===== src/rtl/debounce_pkg.sv =====
// Shared types and constants for the key debouncer.
// The optional press counter is enabled by defining DEBOUNCE_PRESS_CNT_EN.
package debounce_pkg;

  // Number of flops between the raw key and the debounce filter.
  localparam int SYNC_STAGES = 2;

  // Filter state: two stable levels and one "waiting to confirm" state for each.
  typedef enum logic [1:0] {
    IDLE_LOW  = 2'd0,
    WAIT_HIGH = 2'd1,
    IDLE_HIGH = 2'd2,
    WAIT_LOW  = 2'd3
  } state_e;

endpackage


===== src/rtl/key_debounce_dff_sync2.sv =====
// Multi-flop synchroniser (depth SYNC_STAGES) that brings the raw key input into the clk domain.
// All flops clear to 0 on the asynchronous reset r.
module sync2
  import debounce_pkg::*;
(
  input  logic clk,
  input  logic r,
  input  logic d,
  output logic q
);

  logic [SYNC_STAGES-1:0] ff_q;

  // Shift the input through the flop chain; the last stage is the safe output.
  always_ff @(posedge clk or posedge r) begin
    if (r) begin
      ff_q <= '0;
    end else begin
      ff_q <= {ff_q[SYNC_STAGES-2:0], d};
    end
  end

  assign q = ff_q[SYNC_STAGES-1];

endmodule


===== src/rtl/key_debounce_dff.sv =====
// Push-button / switch debouncer: synchronise, filter with a stable-time
// counter, and emit a clean level (q/qn) plus one-cycle edge pulses.
// Optional feature macro: DEBOUNCE_PRESS_CNT_EN adds an 8-bit press_cnt
// output that counts key_rise pulses since reset (wraps 255 -> 0).
module key_debounce_dff
  import debounce_pkg::*;
#(
  parameter int STABLE_CYCLES = 1000,
  parameter int CNT_W         = 10
) (
  input  logic       clk,
  input  logic       r,
  input  logic       key_in,
  output logic       q,
  output logic       qn,
  output logic       key_rise,
`ifdef DEBOUNCE_PRESS_CNT_EN
  output logic       key_fall,
  output logic [7:0] press_cnt
`else
  output logic       key_fall
`endif
);

  // Terminal count: the synchronised input has disagreed with q long enough.
  localparam logic [CNT_W-1:0] CNT_LAST = CNT_W'(STABLE_CYCLES - 1);
  localparam logic [CNT_W-1:0] CNT_ONE  = CNT_W'(1);

  logic             key_s2;
  state_e           state_q, state_d;
  logic [CNT_W-1:0] cnt_q, cnt_d;
  logic             q_q, q_d;
  logic             rise_q, rise_d;
  logic             fall_q, fall_d;

  sync2 u_sync (
    .clk (clk),
    .r   (r),
    .d   (key_in),
    .q   (key_s2)
  );

  // State, counter and registered outputs.
  always_ff @(posedge clk or posedge r) begin
    if (r) begin
      state_q <= IDLE_LOW;
      cnt_q   <= '0;
      q_q     <= 1'b0;
      rise_q  <= 1'b0;
      fall_q  <= 1'b0;
    end else begin
      state_q <= state_d;
      cnt_q   <= cnt_d;
      q_q     <= q_d;
      rise_q  <= rise_d;
      fall_q  <= fall_d;
    end
  end

  // Next-state logic: a change is accepted only after CNT_LAST+1 consecutive
  // samples disagree with the current level; any agreeing sample restarts it.
  always_comb begin
    state_d = state_q;
    cnt_d   = cnt_q;
    q_d     = q_q;
    rise_d  = 1'b0;
    fall_d  = 1'b0;
    case (state_q)
      IDLE_LOW: begin
        if (key_s2) begin
          state_d = WAIT_HIGH;
          cnt_d   = CNT_ONE;
        end else begin
          cnt_d   = '0;
        end
      end
      WAIT_HIGH: begin
        if (!key_s2) begin
          state_d = IDLE_LOW;
          cnt_d   = '0;
        end else if (cnt_q == CNT_LAST) begin
          state_d = IDLE_HIGH;
          cnt_d   = '0;
          q_d     = 1'b1;
          rise_d  = 1'b1;
        end else begin
          cnt_d   = cnt_q + CNT_ONE;
        end
      end
      IDLE_HIGH: begin
        if (!key_s2) begin
          state_d = WAIT_LOW;
          cnt_d   = CNT_ONE;
        end else begin
          cnt_d   = '0;
        end
      end
      WAIT_LOW: begin
        if (key_s2) begin
          state_d = IDLE_HIGH;
          cnt_d   = '0;
        end else if (cnt_q == CNT_LAST) begin
          state_d = IDLE_LOW;
          cnt_d   = '0;
          q_d     = 1'b0;
          fall_d  = 1'b1;
        end else begin
          cnt_d   = cnt_q + CNT_ONE;
        end
      end
      default: begin
        state_d = IDLE_LOW;
        cnt_d   = '0;
      end
    endcase
  end

  assign q        = q_q;
  assign qn       = ~q_q;
  assign key_rise = rise_q;
  assign key_fall = fall_q;

`ifdef DEBOUNCE_PRESS_CNT_EN
  logic [7:0] press_q;
  logic [7:0] press_d;

  // Count accepted presses; bumps on the same edge that registers key_rise.
  always_comb begin
    press_d = press_q + {7'd0, rise_d};
  end

  // Press counter register.
  always_ff @(posedge clk or posedge r) begin
    if (r) begin
      press_q <= '0;
    end else begin
      press_q <= press_d;
    end
  end

  assign press_cnt = press_q;
`endif

endmodule

===== config.mk =====
export PLATFORM = asap7
export DESIGN_NAME = key_debounce_dff
export DESIGN_NICKNAME = d
export VERILOG_FILES = /design/src/rtl/debounce_pkg.sv /design/src/rtl/key_debounce_dff_sync2.sv /design/src/rtl/key_debounce_dff.sv
export SDC_FILE = /design/constraint.sdc
export NUM_CORES = 1
export LEC_CHECK = 0
export ABC_AREA = 1
export ABC_CLOCK_PERIOD_IN_PS = 187
export BUFFER_PORTS_ARGS = -buffer_cell BUFx4_ASAP7_75t_R
export CAP_MARGIN = 20
export CELL_PAD_IN_SITES_DETAIL_PLACEMENT = 1
export CELL_PAD_IN_SITES_GLOBAL_PLACEMENT = 1
export CORE_MARGIN = 1.2
export CORE_UTILIZATION = 30
export CORNER = BC
export DETAILED_ROUTE_END_ITERATION = 8
export GPL_TIMING_DRIVEN = 0
export PLACE_DENSITY = 0.61
export SYNTH_ARGS = -nofsm -noshare
export SYNTH_HDL_FRONTEND = slang
export SYNTH_SLANG_ARGS = --single-unit

===== constraint.sdc =====
# times in ps, capacitances in fF
create_clock -name clk -period 187 [get_ports clk]
set_input_delay 37.4 -clock clk [delete_from_list [all_inputs] [get_ports clk]]
set_output_delay 37.4 -clock clk [all_outputs]
set_load 0.5 [all_outputs]

===== asap7_excerpts/config.mk =====
# Some lines of asap7/config.mk
# A value set with ?= is a default, which the design's own settings replace.
export DONT_USE_CELLS          = *x1p*_ASAP7* *xp*_ASAP7*
export DONT_USE_CELLS          += SDF* ICG*
export MIN_ROUTING_LAYER       ?= M2
export MIN_CLK_ROUTING_LAYER   ?= M4
export MAX_ROUTING_LAYER       ?= M7

===== asap7_excerpts/tech.lef =====
# Some lines of asap7/lef/asap7_tech_1x_201209.lef
LAYER M1
  TYPE ROUTING ;
  DIRECTION VERTICAL ;
  PITCH 0.036 ;
  WIDTH 0.018 ;
END M1
LAYER M2
  TYPE ROUTING ;
  DIRECTION HORIZONTAL ;
  WIDTH 0.018 ;
  PITCH 0.045 0.036 ;
END M2
LAYER M3
  TYPE ROUTING ;
  DIRECTION VERTICAL ;
  PITCH 0.036 ;
  WIDTH 0.018 ;
END M3
LAYER M4
  TYPE ROUTING ;
  DIRECTION HORIZONTAL ;
  PITCH 0.048 ;
  WIDTH 0.024 ;
END M4
LAYER M5
  TYPE ROUTING ;
  DIRECTION VERTICAL ;
  PITCH 0.048 ;
  WIDTH 0.024 ;
END M5
LAYER M6
  TYPE ROUTING ;
  DIRECTION HORIZONTAL ;
  PITCH 0.064 ;
  WIDTH 0.032 ;
END M6
LAYER M7
  TYPE ROUTING ;
  DIRECTION VERTICAL ;
  PITCH 0.064 ;
  WIDTH 0.032 ;
  TYPE ROUTING ;
  DIRECTION VERTICAL ;
END M7
# Some lines of asap7/lef/asap7sc7p5t_28_R_1x_220121a.lef
SITE asap7sc7p5t
  CLASS CORE ;
  SIZE 0.054 BY 0.270 ;
END asap7sc7p5t

===== asap7_excerpts/setRC.tcl =====
# Some lines of asap7/setRC.tcl
# Resistance in kohm and capacitance in fF, per um of wire. Final timing uses extracted values instead.
set_layer_rc -layer M2 -resistance 4.62311E-02 -capacitance 1.84542E-01
set_layer_rc -layer M3 -resistance 3.63251E-02 -capacitance 1.53955E-01
set_layer_rc -layer M4 -resistance 2.03083E-02 -capacitance 1.89434E-01
set_layer_rc -layer M5 -resistance 1.93005E-02 -capacitance 1.71593E-01
set_layer_rc -layer M6 -resistance 1.18619E-02 -capacitance 1.76146E-01
set_layer_rc -layer M7 -resistance 1.25311E-02 -capacitance 1.47030E-01
set_wire_rc -signal -resistance 3.23151E-02 -capacitance 1.73323E-01
set_wire_rc -clock -resistance 5.13971E-02 -capacitance 1.44549E-01

===== asap7_excerpts/cells.lib =====
/* Excerpt of the cell library that the flow read, with its values unchanged. It holds, for a
   selection of cell families, the type with the most total area after synthesis (run 1). Some cells
   of the worst setup path after synthesis (run 1) are included. Delay tables are given for some
   arcs of that path, cut to the rows and columns near its slews and loads. Where several tables fit
   an arc's edges, the slowest sets its delay; tables that set no delay on this path are left out.
   Units and nominal conditions, the same in each file, are given once. Other cells, attributes and
   tables are omitted. */
/* asap7/lib/NLDM/asap7sc7p5t_INVBUF_RVT_FF_nldm_220122.lib.gz */
library (asap7sc7p5t_INVBUF_RVT_FF_nldm_211120) {
  delay_model : table_lookup;
  capacitive_load_unit (1,ff);
  leakage_power_unit : "1pW";
  time_unit : "1ps";
  voltage_unit : "1V";
  input_threshold_pct_fall : 50;
  input_threshold_pct_rise : 50;
  nom_temperature : 0;
  nom_voltage : 0.77;
  output_threshold_pct_fall : 50;
  output_threshold_pct_rise : 50;
  slew_lower_threshold_pct_fall : 10;
  slew_lower_threshold_pct_rise : 10;
  slew_upper_threshold_pct_fall : 90;
  slew_upper_threshold_pct_rise : 90;
  operating_conditions (PVT_0P77V_0C) {
    process : 1;
    temperature : 0;
    voltage : 0.77;
  }
  cell (INVx1_ASAP7_75t_R) {
    area : 0.04374;
    leakage_power () {
      value : 32.6162;
    }
    pin (Y) {
      direction : output;
      function : "!A";
      max_capacitance : 46.08;
    }
    pin (A) {
      direction : input;
      capacitance : 0.683716;
    }
  }
}
/* asap7/lib/NLDM/asap7sc7p5t_SIMPLE_RVT_FF_nldm_211120.lib.gz */
library (asap7sc7p5t_SIMPLE_RVT_FF_nldm_250407) {
  lu_table_template (delay_template_7x7) {
    variable_1 : input_net_transition;
    variable_2 : total_output_net_capacitance;
  }
  cell (NAND2x1_ASAP7_75t_R) {
    area : 0.08748;
    cell_leakage_power : 73.0228;
    leakage_power () {
      value : 73.0228;
    }
    pin (Y) {
      direction : output;
      function : "(!A) + (!B)";
      max_capacitance : 46.08;
      timing () {
        related_pin : "A";
        timing_sense : negative_unate;
        timing_type : combinational;
        cell_rise (delay_template_7x7) {
          index_1 ("20, 40");
          index_2 ("2.88, 5.76");
          values ( \
            "18.764, 26.4519", \
            "24.8797, 33.49" \
          );
        }
      }
    }
    pin (A) {
      direction : input;
      capacitance : 1.07898;
    }
    pin (B) {
      direction : input;
      capacitance : 1.08055;
    }
  }
  cell (NOR2x1_ASAP7_75t_R) {
    area : 0.08748;
    cell_leakage_power : 45.8729;
    leakage_power () {
      value : 45.8729;
    }
    pin (Y) {
      direction : output;
      function : "(!A * !B)";
      max_capacitance : 46.08;
      timing () {
        related_pin : "A";
        timing_sense : negative_unate;
        timing_type : combinational;
        cell_fall (delay_template_7x7) {
          index_1 ("10, 20, 40, 80");
          index_2 ("1.44, 2.88");
          values ( \
            "10.2766, 13.7406", \
            "13.0528, 16.8839", \
            "16.8677, 21.8466", \
            "21.9238, 28.4973" \
          );
        }
      }
    }
    pin (A) {
      direction : input;
      capacitance : 1.08944;
    }
    pin (B) {
      direction : input;
      capacitance : 1.10419;
    }
  }
  cell (NOR2x2_ASAP7_75t_R) {
    area : 0.1458;
    pin (Y) {
      direction : output;
      function : "(!A * !B)";
      max_capacitance : 92.16;
      timing () {
        related_pin : "B";
        timing_sense : negative_unate;
        timing_type : combinational;
        cell_rise (delay_template_7x7) {
          index_1 ("10, 20, 40");
          index_2 ("1.44, 2.88, 5.76");
          values ( \
            "7.48035, 9.57951, 13.4041", \
            "9.25752, 12.0381, 16.54", \
            "11.6423, 15.2468, 21.14" \
          );
        }
      }
    }
    pin (A) {
      direction : input;
      capacitance : 2.10831;
    }
    pin (B) {
      direction : input;
      capacitance : 2.22658;
    }
  }
  cell (XOR2x2_ASAP7_75t_R) {
    area : 0.16038;
    cell_leakage_power : 157.72;
    leakage_power () {
      value : 157.72;
    }
    pin (Y) {
      direction : output;
      function : "(A * !B) + (!A * B)";
      max_capacitance : 92.16;
      timing () {
        related_pin : "A";
        timing_sense : positive_unate;
        timing_type : combinational;
        when : "!B";
        cell_fall (delay_template_7x7) {
          index_1 ("10, 20");
          index_2 ("1.44, 2.88");
          values ( \
            "20.2846, 22.86", \
            "23.4707, 26.0325" \
          );
        }
      }
    }
    pin (A) {
      direction : input;
      capacitance : 0.995826;
    }
    pin (B) {
      direction : input;
      capacitance : 1.08174;
    }
  }
}
/* asap7/lib/NLDM/asap7sc7p5t_SEQ_RVT_FF_nldm_220123.lib */
library (asap7sc7p5t_SEQ_RVT_FF_nldm_220123) {
  lu_table_template (delay_template_7x7) {
    variable_1 : input_net_transition;
    variable_2 : total_output_net_capacitance;
  }
  cell (DFFASRHQNx1_ASAP7_75t_R) {
    area : 0.37908;
    leakage_power () {
      value : 190.671;
    }
    pin (QN) {
      direction : output;
      function : "IQN";
      max_capacitance : 46.08;
      timing () {
        related_pin : "CLK";
        timing_sense : non_unate;
        timing_type : rising_edge;
        cell_rise (delay_template_7x7) {
          index_1 ("5, 10");
          index_2 ("2.88, 5.76");
          values ( \
            "46.3054, 55.9834", \
            "47.8334, 57.5094" \
          );
        }
      }
    }
    pin (CLK) {
      direction : input;
      capacitance : 0.503152;
    }
    pin (D) {
      direction : input;
      capacitance : 0.623429;
    }
    pin (RESETN) {
      direction : input;
      capacitance : 0.802909;
    }
    pin (SETN) {
      direction : input;
      capacitance : 1.16446;
    }
    ff (IQN,IQNN) {
      clear : "!SETN";
      clocked_on : "CLK";
      next_state : "!D";
      preset : "!RESETN";
    }
  }
}

**Cells and area after synthesis (run 1), for the excerpt's cell types**

Instances and area:

| library cell | count | area (µm²) |
|---|---|---|
| DFFASRHQNx1 | 17 | 6.444 |
| NOR2x1 | 17 | 1.487 |
| NAND2x1 | 14 | 1.225 |
| XOR2x2 | 5 | 0.802 |
| INVx1 | 11 | 0.481 |
| NOR2x2 | 2 | 0.292 |
| other types (16) | 33 | 3.776 |
| all cells | 99 | 14.507 |

**Worst setup path after synthesis (run 1), arc by arc**

Ideal clock, no wire load.

- Path kind: register to register
- Clock arrival at the launching flip-flop: 0.0 ps

Arc by arc:

| library cell | pins | edge in and out | input transition (ps) | output load (fF) | arc delay (ps) | arrival at the output (ps) |
|---|---|---|---|---|---|---|
| DFFASRHQNx1 | CLK -> QN | rise -> rise | 0.0 | 5.20 | 52.6 | 52.6 |
| NOR2x2 | A -> Y | rise -> fall | 40.6 | 4.19 | 19.2 | 71.8 |
| NAND2x1 | A -> Y | fall -> rise | 21.9 | 4.39 | 23.4 | 95.2 |
| NOR2x1 | A -> Y | rise -> fall | 33.0 | 1.61 | 16.1 | 111.3 |
| XOR2x2 | A -> Y | fall -> fall | 17.9 | 2.22 | 24.2 | 135.5 |
| NOR2x2 | B -> Y | fall -> rise | 10.9 | 0.62 | 6.4 | 141.9 |

- Arrival time: 141.9 ps
- Required time: 172.1 ps
- Setup slack: 30.3 ps

==> flow_summary.yaml, run 1 <==
run_status:
  status: "finished clean"
grt:
  grt_pass1_vias: 855
  grt_first_pass_wirelength_um: 372
  globalRouteTotalUtil: 0.03361
  grt_max_degree: 18
  grt-ovfl-total: 0
placed_design:
  io_buffers: 6
  gp_congestion: 0.4955
  hpwlAfterDp_um: 166.8
critical_path:
  r2r_end: "cnt_q[8]$_DFF_PP0_"
  start_kind: "flip-flop"
  worst_ep_arrival_time_ps: 191
  worstPathRequired_ps: 209
  cp-end-kind: "flip-flop"
  crit_type: "reg2reg"
  ff2ff_setup_slack_ps: 18
  rr_worst_depth: 5
  cp_max_fo: 5
  r2r-start: "cnt_q[0]$_DFF_PP0_"
pwr:
  clock_power_share: 0.420
  switchingPower_w: 0.00006663
  switching_share: 0.3663
  vdd_drop_max_v: 0.002497
  leakage_nw: 7.735
  seqPwrFrac: 0.480
  pwr-share-comb: 0.100
  power.density_nw_per_um2: 10350
  p_int_w: 0.0001153
floorplan:
  io_pins: 7
  die_h_um: 9.353
  start_util: 0.3134
  die_x_um: 9.353
  fp.coreArea_um2: 46.29
  die_area_um2: 87.48
  rows: 25
timing:
  worst_slew_pin_slew_ps: 105.4
  setup_viol: 0
  relSlewSlack: 0.6705
  min_period_ps: 168.9
  fin_crit_sh: 0.9032
  hold_violations: 0
  final-max-slew-violation-count: 0
  finClkSkew_ps: 2.862
  rsz0062_at_grt: "no"
  fin_tns_setup_ps: 0
  max_freq_mhz: 5921
detailed_routing:
  wl_per_cell_um: 1.206
  drt-total-wl_um: 211
  viasPerCell: 4.771
  dr.pass1.iters: 2
  wl_m3_um: 102
  antenna_left: 0
  wl_m4_um: 4
  drc: 0
  vias: 835
  wl_m2_um: 91
  drtIter0Drc: 7
clocking:
  cts_inserted_buffers: 3
  root_buffer: "BUFx2"
  clock_latency_ps: 35
  path_clk_slew_ps: 26
  cts.sinks: 17
  clockBufferDepth: 2
  tritoncts: "built"
  cts_resized: 0
  hold_buffers: 0
  cts_setup_buffers: 0
  htreeDepth: 1
cells_and_area:
  antennaDiodeCount: 0
  post_route_cells_drive_above_1_share: 0.2480
  fillers: 287
  fin_util: 0.3798
  finalNetCount: 129
  area_growth_pct: 21.21
synthesis:
  synth_area_leaders: "DFFASRHQNx1, NOR2x1, NAND2x1"
  syn_avg_cell_area_um2: 0.1465
  ys_ff_latch: 17
  synth_commonest_cells: "DFFASRHQNx1, NOR2x1, NAND2x1"
  netlist_instances: 99
  synth_top_flop_cell: "DFFASRHQNx1"
  netlist.area_leader.share: 0.4442
  syn_area_um2: 14.51
  yosys.area.top_type: "DFFASRHQNx1"
  yosysSeqAreaShare: 0.4442
  async_reset_ff_frac: 1.000
  synth_warnings: 1
  synth.distinct_cells: 22
hold_path:
  hold_end: "u_sync.ff_q[0]$_DFF_PP0_"
  hp-class: "in2reg"
  whs_path_depth: 1
  min_from: "key_in"
flow_run:
  maxCapViolations: 0
## flip-flops by register name, indices dropped and copies added (netlist names)
signal and cells:
u_sync.ff_q 2, q 1, cnt_q 10, key_fall 1
key_rise 1, state_q 2
## area by class of cell
type | count | area (um2) | share of cell area
multi-input cells | 63 | 7.042 | 0.4005
flip-flops and latches | 17 | 6.444 | 0.3665
well taps | 50 | 1.458 | 0.08292
inverters | 17 | 0.8311 | 0.04726
tie cells | 17 | 0.7436 | 0.04229
repair buffers | 6 | 0.6124 | 0.03483
clock buffers | 3 | 0.2187 | 0.01244
plain buffers | 1 | 0.1458 | 0.008292
clock inverters | 1 | 0.08748 | 0.004975
## worst max-delay path by stage
stage                            start                 end  slack (ps)  cells after the start
finish              cnt_q[0]$_DFF_PP0_  cnt_q[8]$_DFF_PP0_          18                      5
global route        cnt_q[0]$_DFF_PP0_  cnt_q[8]$_DFF_PP0_          10                      5
CTS                 cnt_q[0]$_DFF_PP0_  cnt_q[8]$_DFF_PP0_          15                      5
detailed placement  cnt_q[0]$_DFF_PP0_  cnt_q[8]$_DFF_PP0_          20                      5
global placement    cnt_q[0]$_DFF_PP0_  cnt_q[8]$_DFF_PP0_          21                      5
floorplan           cnt_q[0]$_DFF_PP0_  cnt_q[8]$_DFF_PP0_          30                      5
## routing by layer
metal,track usage,part of all wire
M7,0,0
M6,0,0
M5,0.02086,0.057
M4,0.005594,0.019
M3,0.06724,0.48
M2,0.07003,0.43
## critical path, cell delays in order, from the launching register on
cell	delay (ps)
DFFASRHQNx1	60
NOR2x2	20
NAND2x1	25
NOR2x1	18
XOR2x2	25
NOR2x2	7
## per-stage QoR
step,hold WS (ps),cell area (um2),std cells,total power [W],setup WS (ps)
global route,0.9378,17.58,175,0.0001898,9.977
detailed placement,31.59,17.28,171,0.0001083,20.17
CTS,2.865,17.58,175,0.0001835,14.89
global placement,30.93,17.28,171,0.0001082,21.32
finish,3.392,17.58,175,0.0001819,18.10
floorplan,27.43,15.21,115,0.0001051,30.26
## kinds of logic after synthesis
| logic type | share of synthesized area |
|---|---|
| AO/OA/AOI/OAI | 0.06030 |
| AND/OR/NAND/NOR | 0.3588 |
| flip-flops | 0.4442 |
| other | 0.003015 |
| buffers and inverters | 0.06734 |
| XOR/XNOR | 0.06633 |
## cells in the final DEF (no fill, tap or decap), drive strengths merged
cell type  synthesis  final
OR3                1      1
AND2               2      2
OR4                2      2
XNOR2              1      1
XOR2               5      5
NAND2             15     15
INV               17     18
AO21               1      1
BUF                1     10
AND3               2      2
NOR3               4      4
DFFASRHQN         17     17
TIEHI              1     17
OA21               2      2
AOI21              3      3
OAI21              2      2
NOR2              19     19
NAND3              4      4
## power groups by stage
stage | clock network (W) | registers [W] | logic [W]
floorplan | 0 | 0.0000898 | 0.0000153
global placement | 0 | 0.0000900 | 0.0000182
detailed placement | 0 | 0.0000901 | 0.0000183
CTS | 0.0000779 | 0.0000873 | 0.0000183
global route | 0.0000827 | 0.0000875 | 0.0000196
finish | 0.0000765 | 0.0000873 | 0.0000182
No activity file was read; power rests on OpenSTA's default activity.
==> inputs of run 2 (changes only) <==
--- a/config.mk
+++ b/config.mk
@@ -12,11 +12,11 @@
 export CELL_PAD_IN_SITES_DETAIL_PLACEMENT = 1
 export CELL_PAD_IN_SITES_GLOBAL_PLACEMENT = 1
 export CORE_MARGIN = 1.2
-export CORE_UTILIZATION = 30
+export CORE_UTILIZATION = 48
 export CORNER = BC
 export DETAILED_ROUTE_END_ITERATION = 8
 export GPL_TIMING_DRIVEN = 0
-export PLACE_DENSITY = 0.61
+export PLACE_DENSITY = 0.85
 export SYNTH_ARGS = -nofsm -noshare
 export SYNTH_HDL_FRONTEND = slang
 export SYNTH_SLANG_ARGS = --single-unit
==> flow_summary.yaml, run 2 (synthesis gave the netlist of run 1 again) <==
run_status:
  status: "finished clean"
detailed_routing:
  vias: 817
  wl_m4_um: 13
  wl_m3_um: 118
  wl_per_cell_um: 1.331
  viasPerCell: 5.012
  drc: 0
  wl_m2_um: 80
  drt-total-wl_um: 217
  antenna_left: 0
  drtIter0Drc: 12
  dr.pass1.iters: 2
clocking:
  cts_resized: 0
  cts_inserted_buffers: 3
  cts.sinks: 17
  root_buffer: "BUFx2"
  tritoncts: "built"
  hold_buffers: 0
  cts_setup_buffers: 0
  htreeDepth: 1
  clockBufferDepth: 2
  clock_latency_ps: 33
  path_clk_slew_ps: 23
timing:
  setup_viol: 0
  relSlewSlack: 0.6780
  rsz0062_at_grt: "no"
  final-max-slew-violation-count: 0
  worst_slew_pin_slew_ps: 103.0
  fin_tns_setup_ps: 0
  max_freq_mhz: 5979
  fin_crit_sh: 0.8944
  min_period_ps: 167.3
  hold_violations: 0
  finClkSkew_ps: 2.667
pwr:
  leakage_nw: 7.898
  power.density_nw_per_um2: 11930
  clock_power_share: 0.491
  seqPwrFrac: 0.421
  total_power_w: 0.0002073
  switchingPower_w: 0.00005974
  vdd_drop_max_v: 0.005010
  switching_share: 0.2881
  p_int_w: 0.0001476
  pwr-share-comb: 0.088
cells_and_area:
  area_growth_pct: 19.80
  mostFrequentLayoutCells: "NOR2x1, DFFASRHQNx1, TIEHIx1, NAND2x1, INVx1"
  post_route_cells_drive_above_1_share: 0.2480
  finalNetCount: 129
  fin_util: 0.6212
  final_area_um2: 17.38
  biggestRegsByFlops: "cnt_q: 10 flops, state_q: 2 flops, u_sync.ff_q: 2 flops"
  largest-register: "cnt_q"
  antennaDiodeCount: 0
  largest_reg_flops: 10
grt:
  globalRouteTotalUtil: 0.05048
  grt-ovfl-total: 0
  grt_max_degree: 18
  grt_first_pass_wirelength_um: 379
  grt_pass1_vias: 875
placed_design:
  io_buffers: 6
  hpwlAfterDp_um: 180.1
  postPlaceCellArea_um2: 16.93
  gp_congestion: 0.4802
hold_path:
  hold_end: "u_sync.ff_q[0]$_DFF_PP0_"
  whs_path_depth: 1
  hp-class: "in2reg"
  min_from: "key_in"
floorplan:
  die_h_um: 7.897
  start_util: 0.5185
  io_pins: 7
  rows: 19
  die_area_um2: 62.36
  fp.coreArea_um2: 27.98
  die_x_um: 7.897
critical_path:
  start_kind: "flip-flop"
  worstPathRequired_ps: 209
  worst_ep_arrival_time_ps: 189
  cp-end-kind: "flip-flop"
  r2r_end: "cnt_q[8]$_DFF_PP0_"
  ff2ff_setup_slack_ps: 20
  r2r-start: "cnt_q[0]$_DFF_PP0_"
  rr_worst_depth: 5
  cp_max_fo: 5
  crit_type: "reg2reg"
  crit_start: "cnt_q[0]$_DFF_PP0_"
flow_run:
  maxCapViolations: 0
## run 2: changes by cell type in the layout (fill, tap and decap cells not counted)
cell / before / now
BUFx12: 0 / 1
INVx4: 1 / 0
## run 2: layout make-up
type                    instances  area [um2]
clock buffers                   4      0.4520
flip-flops and latches         17       6.444
well taps                      38       1.108
plain buffers                   1      0.1458
multi-input cells              63       7.042
tie cells                      17      0.7436
repair buffers                  6      0.6124
fillers                       216       10.60
inverters                      17      0.8311
## run 2: layer usage
layer / part of all wire / GRT usage
M2: 0.37 / 0.09215
M3: 0.54 / 0.1164
M4: 0.060 / 0.01708
M5: 0.018 / 0.01891
M6: 0 / 0
M7: 0 / 0
## run 2: per-stage QoR
step           hold WS, ps  cells  worst slack [ps]
2_1_floorplan        27.43    115             30.26
3_3_place_gp         31.02    159             22.97
3_5_place_dp         31.41    159             21.39
4_1_cts              4.915    163             19.21
5_1_grt              3.033    163             13.28
6_report             5.340    163             19.74
## run 2: how the worst max path moves through the flow
stage	end	slack, ps	depth (start not counted)
after floorplan	cnt_q[8]$_DFF_PP0_	30	5
after global placement	cnt_q[8]$_DFF_PP0_	23	5
after detailed placement	cnt_q[8]$_DFF_PP0_	21	5
after CTS	cnt_q[8]$_DFF_PP0_	19	5
after global routing	cnt_q[8]$_DFF_PP0_	13	5
final	cnt_q[8]$_DFF_PP0_	20	5
## run 2: worst max-delay path, stage by stage (launching register included)
cell and delay (ps):
DFFASRHQNx1 59, NOR2x2 20, NAND2x1 26, NOR2x1 18
XOR2x2 25, NOR2x2 7
## run 2: power groups by stage
stage	combinational, W	sequential, W	clock [W]
after floorplan	0.0000153	0.0000898	0
after global placement	0.0000180	0.0000900	0
after detailed placement	0.0000182	0.0000900	0
after CTS	0.0000182	0.0000873	0.000103
after global routing	0.0000197	0.0000875	0.000108
final	0.0000183	0.0000873	0.000102
